File: src/rtl/negacyclic_conv_stream_adapter_pkg.sv
// Shared types and helpers for the negacyclic convolution stream adapter.
// Optional framing (in_last/out_last/err_len) is enabled by CONV_STREAM_LAST_EN.
package conv_stream_pkg;

  localparam int N_DEF   = 17;
  localparam int D_DEF   = 32;
  localparam int LAT_DEF = 2;
  localparam int IDX_W   = (D_DEF > 1) ? $clog2(D_DEF) : 1;
  localparam int LAT_W   = (LAT_DEF > 1) ? $clog2(LAT_DEF) : 1;

  typedef enum logic [1:0] {
    LOAD   = 2'd0,
    WAIT   = 2'd1,
    UNLOAD = 2'd2
  } state_e;

  // Bit offset of coefficient slot idx in a flat D*N bus.
  function automatic int slot_off(input int idx, input int n);
    return idx * n;
  endfunction

endpackage

File: src/rtl/negacyclic_conv_stream_adapter_if.sv
// Streaming and flat-bus signals of the adapter, grouped with master (adapter) and slave (environment) views.
// Framing signals exist only when CONV_STREAM_LAST_EN is defined.
interface negacyclic_conv_stream_adapter_if #(
  parameter int N = 17,
  parameter int D = 32
);
  logic           in_valid;
  logic           in_ready;
  logic [N-1:0]   in_a;
  logic [N-1:0]   in_b;
  logic [D*N-1:0] conv_a;
  logic [D*N-1:0] conv_b;
  logic [D*N-1:0] conv_p;
  logic           out_valid;
  logic           out_ready;
  logic [N-1:0]   out_p;
  logic           busy;
`ifdef CONV_STREAM_LAST_EN
  logic           in_last;
  logic           out_last;
  logic           err_len;
`endif

  modport master (
    input  in_valid, in_a, in_b, conv_p, out_ready,
`ifdef CONV_STREAM_LAST_EN
    input  in_last,
    output out_last, err_len,
`endif
    output in_ready, conv_a, conv_b, out_valid, out_p, busy
  );

  modport slave (
    output in_valid, in_a, in_b, conv_p, out_ready,
`ifdef CONV_STREAM_LAST_EN
    output in_last,
    input  out_last, err_len,
`endif
    input  in_ready, conv_a, conv_b, out_valid, out_p, busy
  );

endinterface

File: src/rtl/negacyclic_conv_stream_adapter_coef_slot_counter.sv
// Coefficient slot index shared by the load and unload phases; wraps at D-1.
module coef_slot_counter #(
  parameter int D     = 32,
  parameter int IDX_W = 5
) (
  input  logic             clk,
  input  logic             rst_n,
  input  logic             inc_i,
  input  logic             clr_i,
  output logic [IDX_W-1:0] idx_o,
  output logic             tc_o
);

  logic [IDX_W-1:0] idx_q, idx_d;

  assign tc_o  = (idx_q == IDX_W'(D - 1));
  assign idx_o = idx_q;

  always_comb begin
    idx_d = idx_q;
    if (clr_i)
      idx_d = '0;
    else if (inc_i)
      idx_d = tc_o ? '0 : idx_q + IDX_W'(1);
  end

  always_ff @(posedge clk or negedge rst_n) begin
    if (!rst_n)
      idx_q <= '0;
    else
      idx_q <= idx_d;
  end

endmodule

File: src/rtl/negacyclic_conv_stream_adapter.sv
// Packs streamed coefficient pairs onto the core's flat a/b buses, waits LAT cycles, then streams the product out.
// Define CONV_STREAM_LAST_EN to add in_last/out_last framing and the sticky err_len flag.
module negacyclic_conv_stream_adapter
  import conv_stream_pkg::*;
#(
  parameter int N   = 17,
  parameter int D   = 32,
  parameter int LAT = 2
) (
  input logic                              clk,
  input logic                              rst_n,
  negacyclic_conv_stream_adapter_if.master bus
);

  localparam int IW = (D > 1) ? $clog2(D) : 1;
  localparam int LW = (LAT > 1) ? $clog2(LAT) : 1;

  state_e         state_q, state_d;
  logic [LW-1:0]  lat_q, lat_d;
  logic [D*N-1:0] a_q, b_q, p_q;
  logic [IW-1:0]  idx;
  logic           tc;
  logic           load_acc, unload_xfer, force_end, capture;

  assign load_acc    = (state_q == LOAD) && bus.in_valid;
  assign unload_xfer = (state_q == UNLOAD) && bus.out_ready;
  assign capture     = (state_q == WAIT) && (lat_q == '0);

`ifdef CONV_STREAM_LAST_EN
  logic err_q;
  // An early in_last closes the frame short; remaining slots keep stale data.
  assign force_end = load_acc && bus.in_last && !tc;
`else
  assign force_end = 1'b0;
`endif

  coef_slot_counter #(.D(D), .IDX_W(IW)) u_slot_ctr (
    .clk   (clk),
    .rst_n (rst_n),
    .inc_i (load_acc || unload_xfer),
    .clr_i (force_end),
    .idx_o (idx),
    .tc_o  (tc)
  );

  always_comb begin
    state_d = state_q;
    lat_d   = lat_q;
    unique case (state_q)
      LOAD: begin
        if (load_acc && (tc || force_end)) begin
          state_d = WAIT;
          lat_d   = LW'(LAT - 1);
        end
      end
      WAIT: begin
        if (lat_q == '0)
          state_d = UNLOAD;
        else
          lat_d = lat_q - LW'(1);
      end
      UNLOAD: begin
        if (unload_xfer && tc)
          state_d = LOAD;
      end
      default: state_d = LOAD;
    endcase
  end

  always_ff @(posedge clk or negedge rst_n) begin
    if (!rst_n) begin
      state_q <= LOAD;
      lat_q   <= '0;
    end else begin
      state_q <= state_d;
      lat_q   <= lat_d;
    end
  end

  always_ff @(posedge clk or negedge rst_n) begin
    if (!rst_n) begin
      a_q <= '0;
      b_q <= '0;
      p_q <= '0;
    end else begin
      if (load_acc) begin
        a_q[slot_off(int'(idx), N) +: N] <= bus.in_a;
        b_q[slot_off(int'(idx), N) +: N] <= bus.in_b;
      end
      if (capture)
        p_q <= bus.conv_p;
    end
  end

`ifdef CONV_STREAM_LAST_EN
  always_ff @(posedge clk or negedge rst_n) begin
    if (!rst_n)
      err_q <= 1'b0;
    else if (force_end)
      err_q <= 1'b1;
  end

  assign bus.out_last = (state_q == UNLOAD) && tc;
  assign bus.err_len  = err_q;
`endif

  assign bus.in_ready  = (state_q == LOAD);
  assign bus.out_valid = (state_q == UNLOAD);
  assign bus.out_p     = p_q[slot_off(int'(idx), N) +: N];
  assign bus.busy      = (state_q != LOAD) || (idx != '0);
  assign bus.conv_a    = a_q;
  assign bus.conv_b    = b_q;

endmodule

File: src/flat_wrapper.sv
// flat-port wrapper written by rule: the top's interface ports become plain ports
module negacyclic_conv_stream_adapter_flat import conv_stream_pkg::*;
#(
  parameter int N   = 17,
  parameter int D   = 32,
  parameter int LAT = 2
)
  (clk, rst_n, bus_in_valid, bus_in_a, bus_in_b, bus_conv_p, bus_out_ready, bus_in_ready, bus_conv_a, bus_conv_b, bus_out_valid, bus_out_p, bus_busy);
  negacyclic_conv_stream_adapter_if #(.N(N), .D(D)) bus_i ();
  input logic clk;
  input logic rst_n;
  input wire logic [$bits(bus_i.in_valid)-1:0] bus_in_valid;
  input wire logic [$bits(bus_i.in_a)-1:0] bus_in_a;
  input wire logic [$bits(bus_i.in_b)-1:0] bus_in_b;
  input wire logic [$bits(bus_i.conv_p)-1:0] bus_conv_p;
  input wire logic [$bits(bus_i.out_ready)-1:0] bus_out_ready;
  output wire logic [$bits(bus_i.in_ready)-1:0] bus_in_ready;
  output wire logic [$bits(bus_i.conv_a)-1:0] bus_conv_a;
  output wire logic [$bits(bus_i.conv_b)-1:0] bus_conv_b;
  output wire logic [$bits(bus_i.out_valid)-1:0] bus_out_valid;
  output wire logic [$bits(bus_i.out_p)-1:0] bus_out_p;
  output wire logic [$bits(bus_i.busy)-1:0] bus_busy;
  assign bus_i.in_valid = bus_in_valid;
  assign bus_i.in_a = bus_in_a;
  assign bus_i.in_b = bus_in_b;
  assign bus_i.conv_p = bus_conv_p;
  assign bus_i.out_ready = bus_out_ready;
  assign bus_in_ready = bus_i.in_ready;
  assign bus_conv_a = bus_i.conv_a;
  assign bus_conv_b = bus_i.conv_b;
  assign bus_out_valid = bus_i.out_valid;
  assign bus_out_p = bus_i.out_p;
  assign bus_busy = bus_i.busy;
  negacyclic_conv_stream_adapter #(.N(N), .D(D), .LAT(LAT)) u_core (.clk(clk), .rst_n(rst_n), .bus(bus_i));
endmodule
File: config.mk
export PLATFORM = ihp-sg13g2
export DESIGN_NAME = negacyclic_conv_stream_adapter_flat
export DESIGN_NICKNAME = d
export VERILOG_FILES = /design/src/rtl/negacyclic_conv_stream_adapter_pkg.sv /design/src/rtl/negacyclic_conv_stream_adapter_if.sv /design/src/rtl/negacyclic_conv_stream_adapter_coef_slot_counter.sv /design/src/rtl/negacyclic_conv_stream_adapter.sv /design/src/flat_wrapper.sv
export SDC_FILE = /design/constraint.sdc
export NUM_CORES = 2
export LEC_CHECK = 0
export ABC_CLOCK_PERIOD_IN_PS = 1700
export BUFFER_PORTS_ARGS = -buffer_cell sg13g2_buf_2
export CAP_MARGIN = 20
export CELL_PAD_IN_SITES_DETAIL_PLACEMENT = 0
export CELL_PAD_IN_SITES_GLOBAL_PLACEMENT = 1
export CORE_MARGIN = 18
export CORE_UTILIZATION = 40
export CTS_CLUSTER_SIZE = 6
export DETAILED_ROUTE_END_ITERATION = 12
export GPL_ROUTABILITY_DRIVEN = 0
export PLACE_DENSITY = 0.84
export SLEW_MARGIN = 20
export SYNTH_ARGS = -nofsm -noshare
export SYNTH_HDL_FRONTEND = slang
export SYNTH_SLANG_ARGS = --single-unit
export TNS_END_PERCENT = 50
File: constraint.sdc
create_clock -name clk -period 1.7 [get_ports clk]
set_clock_uncertainty 0.15 [all_clocks]
set_input_delay 0.17 -clock clk [delete_from_list [all_inputs] [get_ports clk]]
set_output_delay 0.17 -clock clk [all_outputs]
set_load 0.1 [all_outputs]
==> metrics.md <==
| Metric | Value |
|---|---|
| Outcome | `complete, but fails checks` |
| Violated checks | `max-fanout violations, negative setup slack` |
| Clock transition at path regs | `0.02 ns` |
| DR pass1 iterations | `5` |
| DRC | `0` |
| Req. time, crit path | `1.38 ns` |
| Post-synth top area share | `64.0%` |
| Post-detail-place hpwl | `340,000 um` |
| DRT Metal2 WL | `240,000 um` |
| Post-synthesis sequential area ratio | `64.0%` |
| First-pass GRT wire length | `635,000 um` |
| Initial antenna violation count | `24` |
| Vias per cell | `7.13` |
| Syn_area_per_cell | `27.4 sq um` |
| Routed Antenna Nets | `0` |
| Startpoint Class | `flop` |
| Minimum clock period after layout | `2.37 ns` |
| Port Buffers | `1,689` |
| Clock Latency Late Sink | `0.45 ns` |
| Synth area leaders | `dfrbpq_1 (64%), mux2_1 (20%), mux4_1 (4.1%), o21ai_1 (2.2%), buf_8 (2.0%)` |
| DR WL/cell | `59.7 um` |
| Crit-path max FO | `7` |
| DIE WIDTH | `596 um` |
| Share of cells above drive strength 1 | `33.6%` |
| Largest net degree at the start of global routing | `17` |
| FF+latch area | `80,300 sq um` |
| Worst slew pin tran | `0.452 ns` |
| Leakage | `10,200 nW` |
| Warnings from Yosys | `1` |
| Synth Flop Type | `dfrbpq_1` |
| Final Setup Violations | `87` |
| Well tap count | `0` |
| Syn Inst Count | `4,590` |
| DR WL Metal3 | `203,000 um` |
| Slowest stage delay, CP | `0.38 ns` |
| CP Class | `reg2out` |
| Mapped cell area | `126,000 sq um` |
| Root Driver | `buf_16` |
| Yosys reg bits | `1,640` |
| Worst Setup SP | `u_core.u_slot_ctr.idx_o[0]` |
| Die footprint | `356,000 sq um` |
| WHS | `0.129 ns` |
| Worst slew margin | `82.0%` |
| RSZ-0062 raised after global routing | `yes` |
| CTS tree | `done` |
| CP Capture Type | `primary output` |
| F_max | `421 MHz` |
| WL Metal4 | `50,200 um` |
| Core area | `311,000 sq um` |
| Initial core utilization | `40.4%` |
| Number of buffers created by CTS | `355` |
| Final setup margin | `-0.673 ns` |
| Final period util | `140%` |
| Max-fanout violation count | `2` |
| Worst path cell trace | `buf_16 -> buf_8 -> buf_2 -> buf_2 -> mux4_1 -> nor2_1 -> nor4_2 -> buf_16` |
| 1st-iter DRT viols | `6,444` |
| Syn Nets | `5,172` |
| Reg-to-Reg Start | `u_core.u_slot_ctr.idx_o[2]` |
| Fin cells | `8,281` |
| Synth cell types | `34` |
| Max-slew violation count | `0` |
| Site Rows | `147` |
| Peak supply drop | `0.0496 V` |
| Hold Crit Class | `reg2reg` |
| Crit path DAT | `2.05 ns` |
| Area leader, netlist | `dfrbpq_1` |
| Gr ovfl total | `0` |
| Area delta synth->final | `45.7%` |
| Top Ports | `1,690` |
| Fillcell total | `13.6k` |
| Placed instance count | `6,936` |
| Nets | `8,792` |
| Multi-input gate area | `38,800 sq um` |
| GRT Total Usage | `16.8%` |
| HP Start | `u_core.bus.conv_a[471]` |
| Fin. Hold Viols | `0` |
| CP max-delay cell | `nor4_2` |
| CTS sink cnt | `1,640` |
| WL final | `495,000 um` |
| Vias in the first global route | `58.2k` |
| DIE HEIGHT | `596 um` |
| Pwr dens | `872 nW/um^2` |
| CTS H-tree lvls | `6` |
| Via count | `59.1k` |
| Max-Cap Viols | `0` |
| Max Buffers Root-to-Sink | `4` |
worst paths after layout:
path	end	slack, ns	depth (start not counted)
setup / recovery	bus_out_p[10]	-0.67	8
hold / removal	u_core.bus.conv_a[471]	0.13	2
setup reg to reg	u_core.bus.conv_b[505]	-0.09	9
hold reg to reg	u_core.bus.conv_a[471]	0.13	2
max in group asynchronous	u_core.p_q[249]	0.19	7
min in group asynchronous	u_core.bus.conv_a[209]	0.38	3
cells in the mapped netlist (all sizes together) (8+ instances only):
master	instances
nor4	26
nor2	77
dfrbpq	1640
nand3	8
buf	470
o21ai	301
mux2	1375
or4	25
inv	10
and2	52
nand2b	9
nor3	39
mux4	134
a21o	18
a21oi	29
nor2b	33
nand2	316
placed cells by master (no fill, tap or decap), types with 3 or more instances in the layout:
cell,netlist,layout
or4_1,25,22
or2_1,5,4
a21oi_1,29,12
nor2_2,2,18
nand4_1,7,7
antennanp,0,26
buf_8,105,243
buf_16,5,452
dlygate4sd3_1,0,899
nand3_1,8,8
nand2_2,3,6
nor4_2,6,11
nand2b_1,9,7
nor3_1,32,27
nor3_2,7,12
nand3b_1,3,3
or4_2,0,3
or3_1,5,3
o21ai_1,301,301
a21oi_2,0,17
buf_1,84,544
nor2_1,75,59
buf_2,127,1877
xnor2_1,6,6
inv_1,8,7
nor2b_1,33,33
nor4_1,20,15
nand2_1,313,310
mux4_1,134,134
and2_1,52,50
dfrbpq_2,0,4
mux2_1,1375,1375
a21o_1,18,18
buf_4,149,119
dfrbpq_1,1640,1636
logic make-up after synthesis:
logic type / count (synthesis) / share of synthesized area (%)
muxes: 1509 / 23.9
xor gates and xnor gates: 7 / 0.0809
DFF: 1640 / 64.0
buffers and inverters: 480 / 5.33
and+or+nand+nor: 606 / 4.10
AOI/OAI and AO/OA: 348 / 2.57
final cells by class:
class | instances | share of cell area, %
sequential | 1640 | 43.9
clock buffer | 401 | 9.94
inverter | 10 | 0.0407
timing repair buffer | 3733 | 24.8
multi-input combinational | 2470 | 21.2
antenna | 26 | 0.0773
clock inverter | 1 | 0.00595
worst max-delay path: cells and delay by family (launching register included):
family	cells	cell delay (ns)
buf+inv	5	0.62
flops	1	0.21
simple gates	2	0.49
mux	1	0.26
registers in the layout, summed over array words and instances, names as in the netlist:
register                 cells
u_core.bus.conv_a          544
u_core.bus.conv_b          544
u_core.p_q                 544
u_core.u_slot_ctr.idx_o      5
u_core.state_q               2
u_core.lat_q                 1
power breakdown:
part	internal [mW]	switching, mW	total, mW
registers	59.8	3.05	62.8
logic	16.1	31.5	47.6
clock network	34.2	15.0	49.3
total	110	49.6	160
through the flow:
stage               power (mW)  setup TNS [ns]  area (sq um)  utilization (%)  worst slack [ns]
floorplan                 91.6           -2.07        126000                -            -0.198
global placement           107          -71.39        149000             47.8            -0.352
detailed placement         107         -106.06        149000             47.9            -0.353
CTS                        157          -22.61        182000             58.6            -0.835
global route               162          -30.92        183000             58.8            -0.959
finish                     160          -12.27        183000             58.8            -0.673
repair_timing:
action                                  4_1_cts  5_1_grt
setup buffers                                19        5
hold buffers                                885       14
endpoints found under the setup margin      799      990
resized for setup                            79       46
pin swaps                                    22       13
endpoints found under the hold margin      1015       14
metal layers:
metal / track usage, % / vias to the layer above / share of wire (%)
Metal1: - / 25050 / -
Metal3: 24.7 / 3823 / 41
Metal2: 40.6 / 30057 / 49
Metal5: 0.184 / - / 0.35
Metal4: 3.43 / 142 / 10
Power figures use the tool's default switching activity.
